Note: the PDK is modified. The flow below ran on IHP SG13G2 with a modified .lib file, in which the cells' delays, pin capacitances and power were randomly rescaled. The results are therefore not those of the original IHP SG13G2. The other PDK files (.lef, .gds, wire RC) are unchanged.

## src/rtl/chess_lab_engine_if.sv

```systemverilog
// Bundle of the game-engine control and status signals between the board top level and chess_lab_engine.
// The master drives moves and commands. The slave reports the target, timer, scores and judgements.
interface chess_lab_engine_if #(
  parameter int N_PLAYERS = 2,
  parameter int TIME_W    = 8,
  parameter int SCORE_W   = 8
);
  logic                           iniciar;
  logic                           terminar;
  logic                           temJogada;
  logic [2:0]                     jogadaLinha;
  logic [2:0]                     jogadaColuna;
  logic [2:0]                     linhaEsperada;
  logic [2:0]                     colunaEsperada;
  logic [1:0]                     jogador;
  logic [TIME_W-1:0]              tempo;
  logic [N_PLAYERS*SCORE_W-1:0]   pontos;
  logic                           acertou;
  logic                           errou;
  logic                           fim;
  logic [3:0]                     db_estado;

  modport master (
    output iniciar, terminar, temJogada, jogadaLinha, jogadaColuna,
    input  linhaEsperada, colunaEsperada, jogador, tempo, pontos,
           acertou, errou, fim, db_estado
  );

  modport slave (
    input  iniciar, terminar, temJogada, jogadaLinha, jogadaColuna,
    output linhaEsperada, colunaEsperada, jogador, tempo, pontos,
           acertou, errou, fim, db_estado
  );
endinterface

```

## src/rtl/chess_lab_engine.sv

```systemverilog
// N-player chess-square game engine: LFSR targets, per-turn countdown, move judging and per-player scores.
// Define CHESS_LAB_BCD_SCORE_EN to make scores count in packed BCD; otherwise they count in saturating binary.
module chess_lab_engine #(
  parameter int          N_PLAYERS  = 2,
  parameter int          TIME_W     = 8,
  parameter int          TIME_LIMIT = 100,
  parameter int          PENALTY    = 10,
  parameter int          TICK_DIV   = 1,
  parameter int          SCORE_W    = 8,
  parameter logic [5:0]  SEED       = 6'b000001
) (
  input  logic            clock,
  input  logic            reset,
  chess_lab_engine_if.slave bus
);

  typedef enum logic [3:0] {
    S_INICIAL = 4'd0,
    S_PREPARA = 4'd1,
    S_ESPERA  = 4'd2,
    S_COMPARA = 4'd3,
    S_ACERTO  = 4'd4,
    S_ERRO    = 4'd5,
    S_TROCA   = 4'd6,
    S_FIM     = 4'd7
  } state_t;

  localparam int                 PRESC_W    = (TICK_DIV > 1) ? $clog2(TICK_DIV) : 1;
  localparam logic [PRESC_W-1:0] PRESC_LAST = PRESC_W'(TICK_DIV - 1);
  localparam logic [TIME_W-1:0]  TIME_LOAD  = TIME_W'(TIME_LIMIT);
  localparam logic [TIME_W-1:0]  TIME_PEN   = TIME_W'(PENALTY);
  localparam logic [1:0]         LAST_P     = 2'(N_PLAYERS - 1);

  state_t                        r_state, w_next;
  logic [5:0]                    r_lfsr;
  logic [2:0]                    r_linha, r_coluna, r_mov_linha, r_mov_coluna;
  logic [1:0]                    r_jogador;
  logic [TIME_W-1:0]             r_tempo;
  logic [PRESC_W-1:0]            r_presc;
  logic [N_PLAYERS*SCORE_W-1:0]  r_pontos;
  logic                          r_tem_d;
  logic                          w_edge, w_expired, w_abort, w_draw, w_match;

  function automatic logic [SCORE_W-1:0] score_inc(input logic [SCORE_W-1:0] v);
`ifdef CHESS_LAB_BCD_SCORE_EN
    logic [SCORE_W-1:0] r;
    logic               carry;
    logic               all_nines;
    r         = v;
    carry     = 1'b1;
    all_nines = 1'b1;
    for (int d = 0; d < SCORE_W / 4; d++) begin
      if (v[4*d +: 4] != 4'd9) all_nines = 1'b0;
      if (carry) begin
        if (v[4*d +: 4] == 4'd9) begin
          r[4*d +: 4] = 4'd0;
        end else begin
          r[4*d +: 4] = v[4*d +: 4] + 4'd1;
          carry       = 1'b0;
        end
      end
    end
    return all_nines ? v : r;
`else
    return (&v) ? v : v + SCORE_W'(1);
`endif
  endfunction

  assign w_edge    = bus.temJogada & ~r_tem_d;
  assign w_expired = (r_tempo == '0);
  assign w_match   = ({r_mov_linha, r_mov_coluna} == {r_linha, r_coluna});
  assign w_abort   = bus.terminar && (r_state != S_INICIAL) && (r_state != S_FIM);

  // NOTE: every signal written here gets a default first, so no path can leave it unassigned and infer a latch.
  always_comb begin
    w_next      = r_state;
    w_draw      = 1'b0;
    bus.acertou = 1'b0;
    bus.errou   = 1'b0;
    bus.fim     = 1'b0;
    if (w_abort) begin
      w_next = S_FIM;
    end else begin
      case (r_state)
        S_INICIAL: if (bus.iniciar) w_next = S_PREPARA;
        S_PREPARA: begin w_next = S_ESPERA; w_draw = 1'b1; end
        S_ESPERA: begin
          if (w_expired)   w_next = S_TROCA;
          else if (w_edge) w_next = S_COMPARA;
        end
        S_COMPARA: w_next = w_match ? S_ACERTO : S_ERRO;
        S_ACERTO:  begin w_next = S_ESPERA; w_draw = 1'b1; end
        S_ERRO:    w_next = S_ESPERA;
        S_TROCA: begin
          w_next = (r_jogador == LAST_P) ? S_FIM : S_ESPERA;
          w_draw = (r_jogador != LAST_P);
        end
        S_FIM:     if (bus.iniciar) w_next = S_PREPARA;
        default:   w_next = S_INICIAL;
      endcase
    end
    case (r_state)
      S_ACERTO: bus.acertou = 1'b1;
      S_ERRO:   bus.errou   = 1'b1;
      S_FIM:    bus.fim     = 1'b1;
      default:  ;
    endcase
  end

  // NOTE: sequential state uses non-blocking assignments so every register samples pre-edge values.
  always_ff @(posedge clock) begin
    if (reset) begin
      r_state      <= S_INICIAL;
      r_lfsr       <= SEED;
      r_linha      <= '0;
      r_coluna     <= '0;
      r_mov_linha  <= '0;
      r_mov_coluna <= '0;
      r_jogador    <= '0;
      r_tempo      <= '0;
      r_presc      <= '0;
      r_pontos     <= '0;
      r_tem_d      <= 1'b0;
    end else begin
      r_state <= w_next;
      r_tem_d <= bus.temJogada;
      if (w_draw) begin
        r_linha  <= r_lfsr[5:3];
        r_coluna <= r_lfsr[2:0];
        r_lfsr   <= {r_lfsr[4:0], r_lfsr[5] ^ r_lfsr[4]};
      end
      if (!w_abort) begin
        case (r_state)
          S_PREPARA: begin
            r_pontos  <= '0;
            r_jogador <= '0;
            r_tempo   <= TIME_LOAD;
          end
          S_ESPERA: begin
            // Expiry outranks a simultaneous move edge; the timer holds once it reaches zero.
            if (!w_expired) begin
              if (r_presc == PRESC_LAST) begin
                r_presc <= '0;
                r_tempo <= r_tempo - TIME_W'(1);
              end else begin
                r_presc <= r_presc + PRESC_W'(1);
              end
              if (w_edge) begin
                r_mov_linha  <= bus.jogadaLinha;
                r_mov_coluna <= bus.jogadaColuna;
              end
            end
          end
          S_ACERTO: begin
            for (int p = 0; p < N_PLAYERS; p++) begin
              if (r_jogador == 2'(p))
                r_pontos[p*SCORE_W +: SCORE_W] <= score_inc(r_pontos[p*SCORE_W +: SCORE_W]);
            end
          end
          S_ERRO: r_tempo <= (r_tempo > TIME_PEN) ? r_tempo - TIME_PEN : '0;
          S_TROCA: begin
            if (r_jogador != LAST_P) begin
              r_jogador <= r_jogador + 2'd1;
              r_tempo   <= TIME_LOAD;
            end
          end
          default: ;
        endcase
      end
      if ((w_next == S_ESPERA) && (r_state != S_ESPERA)) r_presc <= '0;
    end
  end

  assign bus.linhaEsperada  = r_linha;
  assign bus.colunaEsperada = r_coluna;
  assign bus.jogador        = r_jogador;
  assign bus.tempo          = r_tempo;
  assign bus.pontos         = r_pontos;
  assign bus.db_estado      = r_state;

endmodule

```

## src/flat_wrapper.sv

```systemverilog
// flat-port wrapper written by rule: the top's interface ports become plain ports
module chess_lab_engine_flat 
#(
  parameter int          N_PLAYERS  = 2,
  parameter int          TIME_W     = 8,
  parameter int          TIME_LIMIT = 100,
  parameter int          PENALTY    = 10,
  parameter int          TICK_DIV   = 1,
  parameter int          SCORE_W    = 8,
  parameter logic [5:0]  SEED       = 6'b000001
)
  (clock, reset, bus_iniciar, bus_terminar, bus_temJogada, bus_jogadaLinha, bus_jogadaColuna, bus_linhaEsperada, bus_colunaEsperada, bus_jogador, bus_tempo, bus_pontos, bus_acertou, bus_errou, bus_fim, bus_db_estado);
  chess_lab_engine_if #(.N_PLAYERS(N_PLAYERS), .TIME_W(TIME_W), .SCORE_W(SCORE_W)) bus_i ();
  input  logic clock;
  input  logic reset;
  input wire logic [$bits(bus_i.iniciar)-1:0] bus_iniciar;
  input wire logic [$bits(bus_i.terminar)-1:0] bus_terminar;
  input wire logic [$bits(bus_i.temJogada)-1:0] bus_temJogada;
  input wire logic [$bits(bus_i.jogadaLinha)-1:0] bus_jogadaLinha;
  input wire logic [$bits(bus_i.jogadaColuna)-1:0] bus_jogadaColuna;
  output wire logic [$bits(bus_i.linhaEsperada)-1:0] bus_linhaEsperada;
  output wire logic [$bits(bus_i.colunaEsperada)-1:0] bus_colunaEsperada;
  output wire logic [$bits(bus_i.jogador)-1:0] bus_jogador;
  output wire logic [$bits(bus_i.tempo)-1:0] bus_tempo;
  output wire logic [$bits(bus_i.pontos)-1:0] bus_pontos;
  output wire logic [$bits(bus_i.acertou)-1:0] bus_acertou;
  output wire logic [$bits(bus_i.errou)-1:0] bus_errou;
  output wire logic [$bits(bus_i.fim)-1:0] bus_fim;
  output wire logic [$bits(bus_i.db_estado)-1:0] bus_db_estado;
  assign bus_i.iniciar = bus_iniciar;
  assign bus_i.terminar = bus_terminar;
  assign bus_i.temJogada = bus_temJogada;
  assign bus_i.jogadaLinha = bus_jogadaLinha;
  assign bus_i.jogadaColuna = bus_jogadaColuna;
  assign bus_linhaEsperada = bus_i.linhaEsperada;
  assign bus_colunaEsperada = bus_i.colunaEsperada;
  assign bus_jogador = bus_i.jogador;
  assign bus_tempo = bus_i.tempo;
  assign bus_pontos = bus_i.pontos;
  assign bus_acertou = bus_i.acertou;
  assign bus_errou = bus_i.errou;
  assign bus_fim = bus_i.fim;
  assign bus_db_estado = bus_i.db_estado;
  chess_lab_engine #(.N_PLAYERS(N_PLAYERS), .TIME_W(TIME_W), .TIME_LIMIT(TIME_LIMIT), .PENALTY(PENALTY), .TICK_DIV(TICK_DIV), .SCORE_W(SCORE_W), .SEED(SEED)) u_core (.clock(clock), .reset(reset), .bus(bus_i));
endmodule
```

## config.mk

```make
export PLATFORM = ihp-sg13g2
export DESIGN_NAME = chess_lab_engine_flat
export DESIGN_NICKNAME = d
export VERILOG_FILES = /design/src/rtl/chess_lab_engine_if.sv /design/src/rtl/chess_lab_engine.sv /design/src/flat_wrapper.sv
export SDC_FILE = /design/constraint.sdc
export NUM_CORES = 1
export LEC_CHECK = 0
export BUFFER_PORTS_ARGS = -buffer_cell sg13g2_buf_2
export CAP_MARGIN = 5
export CORE_AREA = 20 20 110 113
export DETAILED_ROUTE_END_ITERATION = 10
export DIE_AREA = 0 0 130 133
export HOLD_SLACK_MARGIN = 0.12
export LIB_FILES = /design/modified/sg13g2_stdcell_typ_1p20V_25C.lib
export PLACE_DENSITY = 0.88
export SETUP_SLACK_MARGIN = 0.2
export SLEW_MARGIN = 25
export SYNTH_ARGS = -nofsm -noshare
export SYNTH_HDL_FRONTEND = slang
export SYNTH_SLANG_ARGS = --single-unit
```

## constraint.sdc

```tcl
create_clock -name clock -period 3.2 [get_ports clock]
set_input_delay 0.16 -clock clock [delete_from_list [all_inputs] [get_ports clock]]
set_output_delay 0.16 -clock clock [all_outputs]
set_load 0.03 [all_outputs]
```

## ihp-sg13g2_excerpts/config.mk

```make
# Excerpt of ihp-sg13g2/config.mk
# A value set with ?= is a default, which the design's own settings replace.
export DONT_USE_CELLS += \
sg13g2_lgcp_1 \
sg13g2_sighold \
sg13g2_slgcp_1 \
sg13g2_dfrbp_2
export CORE_MARGIN ?= 17.5
export PLACE_DENSITY ?= 0.65
export MIN_ROUTING_LAYER    ?= Metal2
export MAX_ROUTING_LAYER    ?= Metal5
```

## ihp-sg13g2_excerpts/tech.lef

```lef
# Excerpt of ihp-sg13g2/lef/sg13g2_tech.lef
LAYER Metal1
  TYPE ROUTING ;
  DIRECTION HORIZONTAL ;
  PITCH 0.42 ;
  WIDTH 0.16 ;
END Metal1
LAYER Metal2
  TYPE ROUTING ;
  DIRECTION VERTICAL ;
  PITCH 0.48 ;
  WIDTH 0.20 ;
END Metal2
LAYER Metal3
  TYPE ROUTING ;
  DIRECTION HORIZONTAL ;
  PITCH 0.42 ;
  WIDTH 0.20 ;
END Metal3
LAYER Metal4
  TYPE ROUTING ;
  DIRECTION VERTICAL ;
  PITCH 0.48 ;
  WIDTH 0.20 ;
END Metal4
LAYER Metal5
  TYPE ROUTING ;
  DIRECTION HORIZONTAL ;
  PITCH 0.42 ;
  WIDTH 0.20 ;
END Metal5
# Excerpt of ihp-sg13g2/lef/sg13g2_stdcell.lef
SITE CoreSite
  CLASS CORE ;
  SIZE 0.48 BY 3.78 ;
END CoreSite
```

## ihp-sg13g2_excerpts/setRC.tcl

```tcl
# Excerpt of ihp-sg13g2/setRC.tcl
# kohm/um and pF/um, for estimates until the routed wires are extracted.
set_layer_rc -layer Metal2 -resistance 2.53519E-03 -capacitance 1.69121E-04
set_layer_rc -layer Metal3 -resistance 1.54329E-03 -capacitance 1.82832E-04
set_layer_rc -layer Metal4 -resistance 6.31424E-04 -capacitance 1.66454E-04
set_layer_rc -layer Metal5 -resistance 6.84051E-04 -capacitance 8.57431E-05
set_wire_rc -signal -resistance 2.07259E-03 -capacitance 1.73072E-04
set_wire_rc -clock -resistance 2.48603E-03 -capacitance 1.44812E-04
```

## ihp-sg13g2_excerpts/modified/cells.lib

```liberty
/* modified .lib (not the original values) */
/* An excerpt, not the whole library; the values are the modified ones that the flow read. It holds,
   for a selection of cell families, the type with the most total area after synthesis (run 1). Some
   cells of the worst setup path after layout (run 1) are included. Some of that path's arcs have
   their delay table, with only the index points near the path's slews and loads. Where several
   tables fit an arc's edges, the slowest sets its delay; tables that set no delay on this path are
   left out. The other tables are samples, cut to their first index points. Everything else is left
   out. */
/* /design/modified/sg13g2_stdcell_typ_1p20V_25C.lib (modified) */
library (sg13g2_stdcell_typ_1p20V_25C) {
  delay_model : table_lookup;
  capacitive_load_unit (1,pf);
  leakage_power_unit : "1pW";
  time_unit : "1ns";
  voltage_unit : "1V";
  nom_voltage : 1.2;
  power_lut_template (POWER_7x7ds1) {
    variable_1 : input_transition_time;
    variable_2 : total_output_net_capacitance;
  }
  lu_table_template (TIMING_DELAY_7x7ds1) {
    variable_1 : input_net_transition;
    variable_2 : total_output_net_capacitance;
  }
  power_lut_template (passive_POWER_7x1ds1) {
    variable_1 : input_transition_time;
  }
  cell (sg13g2_a21oi_1) {
    area : 9.072;
    cell_leakage_power : 167.136;
    pin (Y) {
      direction : "output";
      function : "!((A1*A2)+B1)";
      max_capacitance : 0.3;
      timing () {
        related_pin : "A1";
        timing_sense : negative_unate;
        timing_type : combinational;
        cell_rise (TIMING_DELAY_7x7ds1) {
          index_1 ("0.0186, 0.0966");
          index_2 ("0.001, 0.0234");
          values ( \
            "0.0530085, 0.201934", \
            "0.082092, 0.238613" \
          );
        }
      }
      internal_power () {
        related_pin : "B1";
        rise_power (POWER_7x7ds1) {
          index_1 ("0.0186, 0.0966");
          index_2 ("0.001, 0.0234, 0.039");
          values ( \
            "0.00365993, 0.00439017, 0.00432281", \
            "0.00356292, 0.00398402, 0.0040624" \
          );
        }
      }
    }
    pin (A1) {
      direction : "input";
      capacitance : 0.00331531;
    }
    pin (A2) {
      direction : "input";
      capacitance : 0.00335444;
    }
    pin (B1) {
      direction : "input";
      capacitance : 0.00316612;
    }
  }
  cell (sg13g2_and2_1) {
    area : 9.072;
    cell_leakage_power : 105.96;
    pin (X) {
      direction : "output";
      function : "(A*B)";
      max_capacitance : 0.3;
      timing () {
        related_pin : "A";
        timing_sense : positive_unate;
        timing_type : combinational;
        cell_rise (TIMING_DELAY_7x7ds1) {
          index_1 ("0.0186, 0.0966, 0.174");
          index_2 ("0.001, 0.0234");
          values ( \
            "0.0948054, 0.193167", \
            "0.140837, 0.24059", \
            "0.171044, 0.271979" \
          );
        }
      }
    }
    pin (A) {
      direction : "input";
      capacitance : 0.00302565;
    }
    pin (B) {
      direction : "input";
      capacitance : 0.00301798;
    }
  }
  cell (sg13g2_buf_1) {
    area : 7.2576;
    cell_leakage_power : 156.65;
    pin (X) {
      direction : "output";
      function : "A";
      max_capacitance : 0.3;
      timing () {
        related_pin : "A";
        timing_sense : positive_unate;
        timing_type : combinational;
        cell_rise (TIMING_DELAY_7x7ds1) {
          index_1 ("0.0186, 0.0966, 0.174, 0.3294");
          index_2 ("0.0234, 0.039");
          values ( \
            "0.161441, 0.222447", \
            "0.208919, 0.270025", \
            "0.239091, 0.30008", \
            "0.283786, 0.34466" \
          );
        }
      }
    }
    pin (A) {
      direction : "input";
      capacitance : 0.0026708;
    }
  }
  cell (sg13g2_dfrbpq_1) {
    area : 48.9888;
    cell_leakage_power : 398.202;
    pin (Q) {
      direction : "output";
      function : "IQ";
      max_capacitance : 0.3;
      timing () {
        related_pin : "CLK";
        timing_sense : non_unate;
        timing_type : rising_edge;
        cell_rise (TIMING_DELAY_7x7ds1) {
          index_1 ("0.0186, 0.0966, 0.174");
          index_2 ("0.0234, 0.039, 0.0648");
          values ( \
            "0.228203, 0.272818, 0.346844", \
            "0.267493, 0.312228, 0.385885", \
            "0.293807, 0.338531, 0.412177" \
          );
        }
      }
    }
    pin (CLK) {
      direction : "input";
      capacitance : 0.00276968;
      internal_power () {
        rise_power (passive_POWER_7x1ds1) {
          index_1 ("0.0186, 0.0966");
          values ( \
            "0.0110468, 0.0106605" \
          );
        }
      }
    }
    pin (D) {
      direction : "input";
      capacitance : 0.00141962;
    }
    pin (RESET_B) {
      direction : "input";
      capacitance : 0.00508666;
    }
    ff (IQ,IQN) {
      clear : "RESET_B'";
      clocked_on : "CLK";
      next_state : "D";
    }
  }
  cell (sg13g2_inv_1) {
    area : 5.4432;
    cell_leakage_power : 55.4428;
    pin (Y) {
      direction : "output";
      function : "!(A)";
      max_capacitance : 0.3;
      timing () {
        related_pin : "A";
        timing_sense : negative_unate;
        timing_type : combinational;
        cell_rise (TIMING_DELAY_7x7ds1) {
          index_1 ("0.0186, 0.0966, 0.174");
          index_2 ("0.001, 0.0234");
          values ( \
            "0.0207703, 0.0857459", \
            "0.0402317, 0.128653", \
            "0.0499539, 0.16264" \
          );
        }
      }
    }
    pin (A) {
      direction : "input";
      capacitance : 0.00364166;
    }
  }
  cell (sg13g2_mux2_1) {
    area : 18.144;
    cell_leakage_power : 243.876;
    pin (X) {
      direction : "output";
      function : "(!S*A0)+(S*A1)";
      max_capacitance : 0.3;
      timing () {
        related_pin : "S";
        timing_sense : negative_unate;
        timing_type : combinational;
        when : "(A0 * !A1)";
        cell_fall (TIMING_DELAY_7x7ds1) {
          index_1 ("0.174, 0.3294");
          index_2 ("0.001, 0.0234");
          values ( \
            "0.260909, 0.349857", \
            "0.302106, 0.39118" \
          );
        }
      }
    }
    pin (A0) {
      direction : "input";
      capacitance : 0.00325324;
    }
    pin (A1) {
      direction : "input";
      capacitance : 0.00337499;
    }
    pin (S) {
      direction : "input";
      capacitance : 0.00590886;
    }
  }
  cell (sg13g2_nand2_1) {
    area : 7.2576;
    cell_leakage_power : 57.6844;
    pin (Y) {
      direction : "output";
      function : "!(A*B)";
      max_capacitance : 0.3;
      timing () {
        related_pin : "A";
        timing_sense : negative_unate;
        timing_type : combinational;
        cell_rise (TIMING_DELAY_7x7ds1) {
          index_1 ("0.0186, 0.0966, 0.174");
          index_2 ("0.001, 0.0234, 0.039");
          values ( \
            "0.0231724, 0.0885975, 0.132698", \
            "0.0445797, 0.132103, 0.177777", \
            "0.0552629, 0.166574, 0.217703" \
          );
        }
      }
    }
    pin (A) {
      direction : "input";
      capacitance : 0.00277049;
    }
    pin (B) {
      direction : "input";
      capacitance : 0.002859;
    }
  }
  cell (sg13g2_nor2_1) {
    area : 7.2576;
    cell_leakage_power : 82.0943;
    pin (Y) {
      direction : "output";
      function : "!(A+B)";
      max_capacitance : 0.3;
    }
    pin (A) {
      direction : "input";
      capacitance : 0.00367922;
    }
    pin (B) {
      direction : "input";
      capacitance : 0.00353206;
    }
  }
  cell (sg13g2_nor4_2) {
    area : 21.7728;
    pin (Y) {
      direction : "output";
      function : "!(A+B+C+D)";
      max_capacitance : 0.6;
      timing () {
        related_pin : "A";
        timing_sense : negative_unate;
        timing_type : combinational;
        cell_fall (TIMING_DELAY_7x7ds1) {
          index_1 ("0.174, 0.3294");
          index_2 ("0.001, 0.0468");
          values ( \
            "0.132959, 0.275005", \
            "0.179786, 0.368855" \
          );
        }
      }
    }
    pin (A) {
      direction : "input";
      capacitance : 0.00696824;
    }
    pin (B) {
      direction : "input";
      capacitance : 0.00691776;
    }
    pin (C) {
      direction : "input";
      capacitance : 0.00686319;
    }
    pin (D) {
      direction : "input";
      capacitance : 0.0066961;
    }
  }
  cell (sg13g2_o21ai_1) {
    area : 9.072;
    cell_leakage_power : 87.3816;
    pin (Y) {
      direction : "output";
      function : "!((A1+A2)*B1)";
      max_capacitance : 0.3;
      timing () {
        related_pin : "A1";
        timing_sense : negative_unate;
        timing_type : combinational;
        cell_rise (TIMING_DELAY_7x7ds1) {
          index_1 ("0.0186, 0.0966");
          index_2 ("0.001, 0.0234, 0.039");
          values ( \
            "0.0728572, 0.243753, 0.360773", \
            "0.10393, 0.279075, 0.396402" \
          );
        }
      }
      internal_power () {
        related_pin : "B1";
        rise_power (POWER_7x7ds1) {
          index_1 ("0.0186, 0.0966, 0.174");
          index_2 ("0.001, 0.0234, 0.039");
          values ( \
            "0.00298622, 0.00389179, 0.00387835", \
            "0.00271579, 0.0034756, 0.00354432", \
            "0.00297724, 0.00322053, 0.00346097" \
          );
        }
      }
    }
    pin (A1) {
      direction : "input";
      capacitance : 0.003911;
    }
    pin (A2) {
      direction : "input";
      capacitance : 0.0038751;
    }
    pin (B1) {
      direction : "input";
      capacitance : 0.00372317;
    }
  }
  cell (sg13g2_or4_1) {
    area : 14.5152;
    cell_leakage_power : 95.5639;
    pin (X) {
      direction : "output";
      function : "(A+B+C+D)";
      max_capacitance : 0.3;
      timing () {
        related_pin : "A";
        timing_sense : positive_unate;
        timing_type : combinational;
        cell_rise (TIMING_DELAY_7x7ds1) {
          index_1 ("0.0186, 0.0966");
          index_2 ("0.001, 0.0234, 0.039");
          values ( \
            "0.10808, 0.219506, 0.290202", \
            "0.177008, 0.288189, 0.358909" \
          );
        }
      }
    }
    pin (A) {
      direction : "input";
      capacitance : 0.00302778;
    }
    pin (B) {
      direction : "input";
      capacitance : 0.00292167;
    }
    pin (C) {
      direction : "input";
      capacitance : 0.00288334;
    }
    pin (D) {
      direction : "input";
      capacitance : 0.00278728;
    }
  }
  cell (sg13g2_tiehi) {
    area : 7.2576;
    cell_leakage_power : 58.0661;
    pin (L_HI) {
      direction : "output";
      function : "1";
    }
  }
  cell (sg13g2_xor2_1) {
    area : 14.5152;
    cell_leakage_power : 155.246;
    pin (X) {
      direction : "output";
      function : "(A^B)";
      max_capacitance : 0.3;
      timing () {
        related_pin : "A";
        timing_sense : non_unate;
        timing_type : combinational;
        cell_rise (TIMING_DELAY_7x7ds1) {
          index_1 ("0.0186, 0.0966, 0.174");
          index_2 ("0.001, 0.0234");
          values ( \
            "0.0593135, 0.192574", \
            "0.088213, 0.226005", \
            "0.105899, 0.254146" \
          );
        }
      }
    }
    pin (A) {
      direction : "input";
      capacitance : 0.00735395;
    }
    pin (B) {
      direction : "input";
      capacitance : 0.00657358;
    }
  }
}
```

The following results are with the modified .lib, not the original.
### Cells and area after synthesis (run 1), for the excerpt's cell types

Instances and area:

| cell | count | area (µm²) |
|---|---|---|
| dfrbpq_1 | 43 | 2,106.5 |
| o21ai_1 | 42 | 381.0 |
| a21oi_1 | 31 | 281.2 |
| nand2_1 | 24 | 174.2 |
| nor2_1 | 22 | 159.7 |
| xor2_1 | 10 | 145.2 |
| mux2_1 | 7 | 127.0 |
| and2_1 | 13 | 117.9 |
| buf_1 | 13 | 94.3 |
| inv_1 | 14 | 76.2 |
| or4_1 | 3 | 43.5 |
| nor4_2 | 1 | 21.8 |
| tiehi | 1 | 7.3 |
| other types (22) | 99 | 1,092.0 |
| all cells | 323 | 4,827.9 |

### Cell delays on the worst setup path of the routed design (run 1)

Extracted parasitics: loads include the wires, and delays are computed at the effective capacitance, not at the whole load.

| launch | value |
|---|---|
| path kind | reg2reg |
| clock arrival at the launching flip-flop | 0.3602 ns |

Arcs:

| cell | pins | transitions | wire delay to the input (ns) | input transition (ns) | output load (pF) | cell delay (ns) | arrival at the output (ns) |
|---|---|---|---|---|---|---|---|
| dfrbpq_1 | CLK -> Q | rise -> rise | 0.0000 | 0.0733 | 0.0377 | 0.2963 | 0.6565 |
| buf_1 | A -> X | rise -> rise | 0.0004 | 0.1626 | 0.0309 | 0.2640 | 0.9209 |
| buf_1 | A -> X | rise -> rise | 0.0001 | 0.1851 | 0.0385 | 0.3010 | 1.2221 |
| nor4_2 | A -> Y | rise -> fall | 0.0005 | 0.2275 | 0.0109 | 0.1834 | 1.4060 |
| nor3_2 | C -> Y | fall -> rise | 0.0000 | 0.1237 | 0.0390 | 0.4152 | 1.8212 |
| nor2b_1 | B_N -> Y | rise -> rise | 0.0003 | 0.4474 | 0.0067 | 0.3363 | 2.1578 |
| mux2_1 | S -> X | rise -> fall | 0.0001 | 0.1799 | 0.0020 | 0.2664 | 2.4242 |

| end of the path | value |
|---|---|
| arrival time | 2.4242 ns |
| required time | 3.4483 ns |
| path slack | 1.0241 ns |

The following results are with the modified .lib, not the original.
==> key figures, run 1 <==
STA
  • Unrepaired setup endpoints after global routing: no
  • Setup TNS: 0 ns
  • Relative slew slack: 74.39%
  • Setup-failing EPs final: 0
  • Worst-Margin Slew: 0.6422 ns
  • Final period utilization: 68.00%
  • Max frequency: 459.6 MHz
  • Final Hold Viols: 0
  • Setup Skew: 0.01228 ns
  • Final Max Slew Viols: 0
  • Min Tclk post-route: 2.176 ns
  • Pins over their fanout limit: 0

Floorplan
  • I/O pin count: 50
  • Tapcells: 0
  • # rows: 23
  • Die Span X: 130 um
  • Die H: 133 um
  • Starting density of the core: 61.87%
  • Die area: 17290 sq um
  • Core ar.: 7804 sq um

Clock network
  • Max clock buf depth: 2
  • Setup repair bufs after CTS: 0
  • CTS Hold Buffers Added: 2
  • Clock root buffer master: buf_4
  • Post-CTS Resized: 0
  • H-tree level count: 3
  • Clock transition at path regs: 0.07 ns
  • CTS buffer count: 9
  • CTS tree: built
  • Worst-Skew Late Latency: 0.36 ns
  • CTS Sinks: 43

Critical path
  • Max incr delay on CP: 0.42 ns
  • Delay-heaviest family, CP: simple AND/OR/NAND/NOR gates
  • Crit Reg-Reg Startpoint: u_core.bus.db_estado[2]
  • Data arrival time of the worst path: 2.42 ns
  • Setup crit end kind: register
  • RR Endpoint: u_core.bus.tempo[0]
  • Cell chain of the critical path: buf_1 -> buf_1 -> nor4_2 -> nor3_2 -> nor2b_1 -> mux2_1
  • Kind of critical path: register to register
  • R2R Setup Slk: 1.02 ns
  • Critical Path Fanout Max: 8
  • CP Buf/Inv Count: 2
  • Startpoint Class: register
  • R2R depth: 6
  • Top cell by count, worst path: buf_1
  • Worst EP required: 3.45 ns
  • Critical Path Slowest Stage Cell: nor3_2

Global routing
  • GR Overflow Total: 0
  • Total track usage: 7.724%
  • First-pass GRT wire length: 15.24 mm
  • Vias in the first global route: 2478
  • Initial antenna violation count: 0
  • Largest net degree at the start of global routing: 9

Yosys
  • Synth Warn #: 1
  • Number of synthesized register bits: 43
  • Synth cell types: 35
  • Fraction of the yosys area taken by sequential cells: 43.63%
  • Mean post-synth cell area: 14.95 sq um
  • Top-area cell type share of the netlist area: 43.63%
  • Yosys top cell by area: dfrbpq_1
  • Cell area after synthesis: 4828 sq um
  • Synth top area cells: dfrbpq_1 (44%), o21ai_1 (7.9%), a21oi_1 (5.8%)
  • Most frequent cells after synthesis: dfrbpq_1 (43), o21ai_1 (42), a21oi_1 (31)
  • Synth Flop Type: dfrbpq_1
  • Most frequent cell after synthesis: dfrbpq_1
  • Gate Count Post-Synth: 323

Drt
  • Drt pass-1 iters: 4
  • Via-per-instance ratio: 5.863
  • Final ANT Viol Nets: 0
  • Drt drc: 0
  • Wirelength per Cell: 22.46 um
  • Routed WL: 9.521 mm
  • Vias: 2486
  • DRC violation total after the first TritonRoute iteration: 226

Cells and area
  • Nets: 432
  • # diodes: 0
  • Layout cell share with drive strength beyond 1: 15.57%
  • Final instance area: 5661 sq um
  • Non-Filler Instances: 424
  • Finished Core Util: 72.54%
  • Area Overhead vs Synth: 17.25%
  • Fillers: 384

Run
  • Max Cap Viol: 0

Min path
  • Hold Crit Endpoint: u_core.r_mov_linha[2]
  • Hold Path Origin: bus_jogadaLinha[2]
  • Worst Hold Depth: 3
  • Hold WC Path Type: input port to register

Status
  • Status: complete, no violations

Pwr
  • Logic pwr share: 37.5%
  • Max IR drop VDD: 2704 uV
  • Clock network fraction of total power: 15.1%
  • Pwr Density: 308.0 nW/um^2
  • Power share of the sequential group: 47.4%
  • Switching pwr: 0.0005360 W
  • Leakage: 160.1 nW
  • Sw Ratio: 30.74%
  • Cell-internal power: 0.001207 W

Place
  • Cells after DPL: 408
  • Dpl hpwl: 7.441 mm
  • Placed Area: 5452 sq um
  • GPL Wtd Cong: 0.5219
  • Port Buffers: 48
-- state kept, by name, summed over array words and instances, names as in the netlist --
register                   count
u_core.bus.tempo               8
u_core.bus.jogador             2
u_core.bus.linhaEsperada       3
u_core.r_mov_linha             3
u_core.bus.pontos             16
u_core.r_tem_d                 1
u_core.bus.colunaEsperada      2
u_core.bus.db_estado           3
u_core.r_mov_coluna            3
u_core.r_lfsr                  2
-- per-stage QoR --
step           worst slack (ns)  hold WS [ns]  total power (W)
2_1_floorplan             1.341        0.2873         0.001372
5_1_grt                  0.9063        0.1661         0.001821
6_report                  1.024        0.1689         0.001743
4_1_cts                   1.067        0.1573         0.001743
3_5_place_dp              1.089        0.3099         0.001484
3_3_place_gp              1.176        0.3025         0.001463
-- routing by layer --
metal	vias up	GRT usage, %	wire (um)
Metal5	-	0	0
Metal4	0	0.02769	491
Metal3	84	10.77	3811
Metal2	1088	21.71	5218
Metal1	1314	-	-
-- worst max-delay path by stage --
stage	from	slack [ns]	to	cells after the start
floorplan	u_core.bus.tempo[0]	1.34	u_core.bus.tempo[0]	6
global placement	u_core.bus.db_estado[2]	1.18	u_core.bus.tempo[0]	6
detailed placement	u_core.bus.db_estado[1]	1.09	u_core.r_mov_coluna[2]	7
CTS	u_core.bus.db_estado[1]	1.07	u_core.r_mov_coluna[2]	7
global route	u_core.bus.db_estado[1]	0.91	u_core.r_mov_coluna[2]	7
finish	u_core.bus.db_estado[2]	1.02	u_core.bus.tempo[0]	6
-- cell usage in the layout (no fill, tap or decap), drive strengths merged --
cell         count
dfrbpq          43
a21o             5
or2              1
nand4            5
mux2             7
dlygate4sd3      2
nand2           24
inv             14
nand3b           5
a21oi           31
nor3            17
nand2b           8
a221oi           2
xnor2            2
and4             1
nand3           13
or3              1
tielo            1
xor2            10
or4              4
and2            13
nor2b           10
tiehi           43
a22oi            7
nor4             6
o21ai           42
and3             5
buf             80
nor2            22
-- area by class of cell --
cell class / count / area [sq um] / area share (%)
multi-input cells: 241 / 2384 / 42.12
flip-flops and latches: 43 / 2107 / 37.21
repair buffers: 68 / 598.8 / 10.58
tie cells: 44 / 319.3 / 5.641
clock buffers: 14 / 176.0 / 3.109
inverters: 14 / 76.20 / 1.346
-- kinds of logic (layout without fill, tap and decap cells) --
logic type,Yosys count,after routing,synth area share (%)
flip-flops,43,43,43.63
other,2,44,0.3007
AND/OR/NAND/NOR,135,135,25.93
XOR/XNOR,12,12,3.608
AO/OA/AOI/OAI,87,87,17.21
multiplexers,7,7,2.631
buffers and inverters,37,96,6.690
-- power groups by stage --
stage | logic, W | clock network (W) | registers, W
floorplan | 0.000500 | 0 | 0.000873
global placement | 0.000626 | 0 | 0.000837
detailed placement | 0.000645 | 0 | 0.000840
CTS | 0.000649 | 0.000269 | 0.000825
global route | 0.000704 | 0.000288 | 0.000829
finish | 0.000654 | 0.000264 | 0.000826
-- tightest hold or removal path: cells and delay by family --
family                 cells  cell delay, ns
multiplexers               1            0.15
buffers and inverters      1            0.08
AND/OR/NAND/NOR            1            0.11
(Power assumes the default switching activity.)
==> run 2: changes to the inputs <==
Settings changed: CORE_AREA 20 20 110 113 to 20 20 114 117, DIE_AREA 0 0 130 133 to 0 0 134 137, PLACE_DENSITY 0.88 to 0.82.
Clock period 3.2 ns to 2.16 ns, I/O delays scaled along.
The following results are with the modified .lib, not the original.
==> key figures, run 2 (synthesis gave the netlist of run 1 again) <==
STA
  • Setup-failing EPs final: 0
  • Pins over their fanout limit: 0
  • Unrepaired setup endpoints after global routing: yes
  • Worst-Margin Slew: 0.7192 ns
  • Relative slew slack: 71.32%
  • Worst Setup Slack, final: 0.2831 ns
  • Setup Skew: 0.01361 ns
  • Final Max Slew Viols: 0
  • Final Hold Viols: 0
  • Setup TNS: 0 ns
  • Max frequency: 532.8 MHz
  • Final period utilization: 86.89%
  • Min Tclk post-route: 1.877 ns

Place
  • Pre-CTS setup slack: 0.2238 ns
  • GPL Wtd Cong: 0.5027
  • Dpl hpwl: 7.457 mm
  • Cells after DPL: 416
  • Port Buffers: 48

Clock network
  • Max clock buf depth: 2
  • Clock transition at path regs: 0.08 ns
  • CTS tree: built
  • CTS Sinks: 43
  • Setup repair bufs after CTS: 0
  • Worst-Skew Late Latency: 0.36 ns
  • Clock root buffer master: buf_4
  • H-tree level count: 3
  • CTS buffer count: 9

Floorplan
  • Die Span X: 134 um
  • Die H: 137 um
  • Die area: 18360 sq um
  • Starting density of the core: 56.86%
  • I/O pin count: 50
  • Core ar.: 8491 sq um
  • # rows: 24
  • Tapcells: 0

Global routing
  • Largest net degree at the start of global routing: 9
  • First-pass GRT wire length: 15.30 mm
  • Initial antenna violation count: 0
  • Vias in the first global route: 2399
  • GR Overflow Total: 0
  • Total track usage: 7.327%

Critical path
  • R2R depth: 5
  • CP Buf/Inv Count: 0
  • Cell chain of the critical path: or4_1 -> nor2_1 -> or4_2 -> mux2_1 -> and2_1
  • R2R Setup Slk: 0.28 ns
  • RR Endpoint: u_core.r_mov_linha[0]
  • Max incr delay on CP: 0.50 ns
  • Data arrival time of the worst path: 2.11 ns
  • Startpoint Class: register
  • Setup crit end kind: register
  • Delay-heaviest family, CP: simple AND/OR/NAND/NOR gates
  • Crit Reg-Reg Startpoint: u_core.bus.tempo[7]
  • Kind of critical path: register to register
  • Critical Path Fanout Max: 6
  • Levels on crit path: 5
  • Worst EP required: 2.39 ns
  • Critical Path Slowest Stage Cell: or4_1

Drt
  • Vias: 2514
  • Wirelength per Cell: 22.41 um
  • Via-per-instance ratio: 5.753
  • Routed WL: 9.795 mm
  • Drt pass-1 iters: 4
  • Drt drc: 0
  • DRC violation total after the first TritonRoute iteration: 213
  • Final ANT Viol Nets: 0

Min path
  • Hold WC Path Type: input port to register
  • Hold Path Origin: bus_iniciar
  • Worst Hold Depth: 3
  • Hold Crit Endpoint: u_core.bus.db_estado[1]

Run
  • Max Cap Viol: 0

Cells and area
  • Area Overhead vs Synth: 21.08%
  • Commonest non-fill, non-tap cell in the layout: buf_2
  • Nets: 445
  • Layout cell share with drive strength beyond 1: 17.16%
  • Finished Core Util: 68.85%
  • FF+latch area: 2107 sq um
  • # diodes: 0
  • Most frequent cells in the layout: buf_2 (55), dfrbpq_1 (43), tiehi (43)
  • Fillers: 437
  • Max FFs per register: 16
  • Multi-input gate area: 2426 sq um
  • Non-Filler Instances: 437

Status
  • Status: complete, no violations

Pwr
  • Pwr Density: 451.9 nW/um^2
  • Leakage: 192.9 nW
  • Max IR drop VDD: 4283 uV
==> run 2: cell count changes in the layout (fill, tap and decap cells not counted), sizes merged <==
cell	previous run	this run
buf	80	88
dlygate4sd3	2	7
==> run 2: routing by layer <==
layer / wire [um] / share of wire, % / global-route usage, % / vias to the layer above
Metal1: - / - / - / 1337
Metal2: 5392 / 55 / 19.62 / 1113
Metal3: 4027 / 41 / 10.67 / 64
Metal4: 376 / 3.8 / 0 / 0
Metal5: 0 / 0 / 0 / -
==> run 2: worst reg2reg max path: stages (launching register included) <==
cell and delay (ns):
dfrbpq_1 0.24, or4_1 0.50, nor2_1 0.24, or4_2 0.39, mux2_1 0.28, and2_1 0.12
==> run 2: worst max path at each step <==
stage	start	slack [ns]	end
final	u_core.bus.tempo[7]	0.28	u_core.r_mov_linha[0]
after global routing	u_core.bus.db_estado[2]	0.15	u_core.bus.pontos[5]
after CTS	u_core.bus.tempo[7]	0.20	u_core.r_mov_linha[0]
after detailed placement	u_core.bus.db_estado[2]	0.22	u_core.bus.linhaEsperada[1]
after global placement	u_core.bus.tempo[7]	0.28	u_core.r_mov_linha[1]
after floorplan	u_core.bus.tempo[0]	0.30	u_core.bus.tempo[0]
==> run 2: power breakdown <==
group	total, W	internal (W)	switching [W]
Sequential	0.00122	0.00117	0.0000534
Clock	0.000395	0.000202	0.000193
Combinational	0.00103	0.000454	0.000571
==> run 2: per-stage QoR <==
stage | power [W] | hold slack (ns) | instance area, sq um
2_1_floorplan | 0.002033 | 0.2353 | 5133
3_3_place_gp | 0.002195 | 0.3080 | 5512
3_5_place_dp | 0.002225 | 0.3199 | 5512
4_1_cts | 0.002625 | 0.1222 | 5790
5_1_grt | 0.002773 | 0.1393 | 5846
6_report | 0.002642 | 0.1538 | 5846
==> run 2: area by class of cell <==
| cell class | count | share of cell area, % |
|---|---|---|
| inverters | 14 | 1.304 |
| flip-flops and latches | 43 | 36.03 |
| tie cells | 44 | 5.462 |
| repair buffers | 81 | 12.69 |
| multi-input cells | 241 | 41.50 |
| clock buffers | 14 | 3.011 |
==> run 2: timing repair <==
item,4_1_cts,5_1_grt
hold buffers,6,1
endpoints found under the setup margin,1,13
gates resized for setup,1,7
pin swaps,0,3
hold endpoints to repair,9,1
==> run 3: changes to the inputs <==
Settings changed: GPL_TIMING_DRIVEN set to 0.
The following results are with the modified .lib, not the original.
==> key figures, run 3 (synthesis gave the netlist of run 1 again) <==
Critical path
  • CP Buf/Inv Count: 3
  • Delay-heaviest family, CP: simple AND/OR/NAND/NOR gates
  • Kind of critical path: register to register
  • R2R Setup Slk: 0.21 ns
  • Critical path origin: u_core.bus.tempo[4]
  • RR Endpoint: u_core.r_mov_coluna[0]
  • Startpoint Class: register
  • Critical Path Fanout Max: 7
  • Critical Path Slowest Stage Cell: or4_1
  • Max incr delay on CP: 0.46 ns
  • Data arrival time of the worst path: 2.19 ns
  • Worst EP required: 2.40 ns
  • Cell chain of the critical path: buf_8 -> buf_16 -> or4_1 -> nor2_2 -> or4_1 -> buf_8 -> mux2_1 -> and2_1
  • Crit Reg-Reg Startpoint: u_core.bus.tempo[4]
  • R2R depth: 8
  • Setup crit end kind: register

Drt
  • Vias: 2626
  • Routed length on Metal2: 5.542 mm
  • Wirelength per Cell: 22.29 um
  • Via-per-instance ratio: 5.823
  • WL Metal4: 506 um
  • Drt drc: 0
  • DRC violation total after the first TritonRoute iteration: 256
  • Routed WL: 10.05 mm
  • Drt pass-1 iters: 4
  • Top Metal Used: Metal4
  • Metal3 wire len: 4.004 mm
  • Final ANT Viol Nets: 0

STA
  • Setup TNS: 0 ns
  • Final Hold Viols: 0
  • Final Max Slew Viols: 0
  • Setup-failing EPs final: 0
  • Unrepaired setup endpoints after global routing: yes
  • Relative slew slack: 80.90%
  • Min Tclk post-route: 1.950 ns
  • Max frequency: 512.9 MHz
  • Final period utilization: 90.26%
  • Setup Skew: 0.006545 ns
  • Worst-Margin Slew: 0.4789 ns
  • Pins over their fanout limit: 0

Cells and area
  • # diodes: 0
  • Commonest non-fill, non-tap cell in the layout: buf_2
  • Max FFs per register: 16
  • Fillers: 398
  • Nets: 459
  • Finished Core Util: 72.16%
  • FF+latch area: 2108 sq um
  • Multi-input gate area: 2442 sq um
  • Most frequent cells in the layout: buf_2 (61), tiehi (43), o21ai_1 (42), dfrbpq_1 (42), a21oi_1 (29)
  • Area Overhead vs Synth: 26.91%
  • Layout cell share with drive strength beyond 1: 21.73%

Place
  • Port Buffers: 46
  • Dpl hpwl: 7.544 mm
  • GPL Wtd Cong: 0.5018

Floorplan
  • Die Span X: 134 um
  • Die area: 18360 sq um
  • Die H: 137 um
  • Core ar.: 8491 sq um
  • # rows: 24
  • Tapcells: 0
  • Starting density of the core: 56.86%
  • I/O pin count: 50

Clock network
  • Worst-Skew Late Latency: 0.35 ns
  • CTS buffer count: 9
  • CTS Sinks: 43
  • Clock root buffer master: buf_4
  • Max clock buf depth: 2
  • H-tree level count: 3
  • CTS tree: built
  • Clock transition at path regs: 0.07 ns

Pwr
  • Pwr Density: 449.8 nW/um^2
  • Max IR drop VDD: 3917 uV
  • Leakage: 189.7 nW

Min path
  • Hold WC Path Type: input port to register
  • Worst Hold Depth: 3
  • Hold Path Origin: bus_jogadaColuna[2]
  • Hold Crit Endpoint: u_core.r_mov_coluna[2]

Run
  • Max Cap Viol: 0

Global routing
  • First-pass GRT wire length: 15.78 mm
  • GR Overflow Total: 0
  • Largest net degree at the start of global routing: 9
  • Total track usage: 7.431%
  • Initial antenna violation count: 0
  • Vias in the first global route: 2539

Status
  • Status: complete, no violations
## run 3: cell type report
cell class | count | area share (%)
tie | 44 | 5.212
inverter | 14 | 1.244
multi-input combinational | 241 | 39.86
buffer | 23 | 4.264
sequential | 43 | 34.41
timing repair buffer | 72 | 12.14
clock buffer | 14 | 2.872
## run 3: worst max path at each step
stage                                         to  slack (ns)  cells after the start
after detailed placement     u_core.bus.tempo[0]       -0.09                      7
after global placement       u_core.bus.tempo[0]        0.22                      5
after global routing      u_core.r_mov_coluna[0]        0.18                      8
final                     u_core.r_mov_coluna[0]        0.21                      8
after CTS                 u_core.r_mov_coluna[0]        0.20                      8
after floorplan              u_core.bus.tempo[0]        0.30                      6
## run 3: routing by layer
layer	vias up	global-route usage, %
Metal5	-	0
Metal4	0	0
Metal3	97	10.87
Metal2	1163	19.84
Metal1	1366	-
## run 3: stage by stage
| stage | cell area, sq um | total power [W] | hold WS (ns) | cells | worst slack [ns] |
|---|---|---|---|---|---|
| after floorplan | 5133 | 0.002033 | 0.2353 | 365 | 0.3012 |
| after global placement | 5550 | 0.002212 | 0.3073 | 411 | 0.2159 |
| after detailed placement | 5645 | 0.002262 | 0.3136 | 424 | -0.08924 |
| after CTS | 5982 | 0.002710 | 0.1213 | 447 | 0.2025 |
| after global routing | 6127 | 0.002882 | 0.1235 | 451 | 0.1768 |
| final | 6127 | 0.002756 | 0.1304 | 451 | 0.2103 |
## run 3: worst register-to-register path: stages, from the launching register on
cell	delay, ns
dfrbpq_2	0.21
buf_8	0.11
buf_16	0.11
or4_1	0.46
nor2_2	0.18
or4_1	0.24
buf_8	0.16
mux2_1	0.24
and2_1	0.12
## run 3: where the power goes
| group | switching, W | total, W | internal, W |
|---|---|---|---|
| registers | 0.0000573 | 0.00123 | 0.00117 |
| logic | 0.000597 | 0.00114 | 0.000540 |
| clock network | 0.000192 | 0.000394 | 0.000202 |
## run 3: what timing repair did
action | 4_1_cts | 5_1_grt
hold buffers | 4 | 1
gates cloned | 0 | 0
setup endpoints to repair | 31 | 31
resized for setup | 13 | 17
hold endpoints to repair | 4 | 1
pin swaps | 6 | 6
setup buffers | 5 | 3
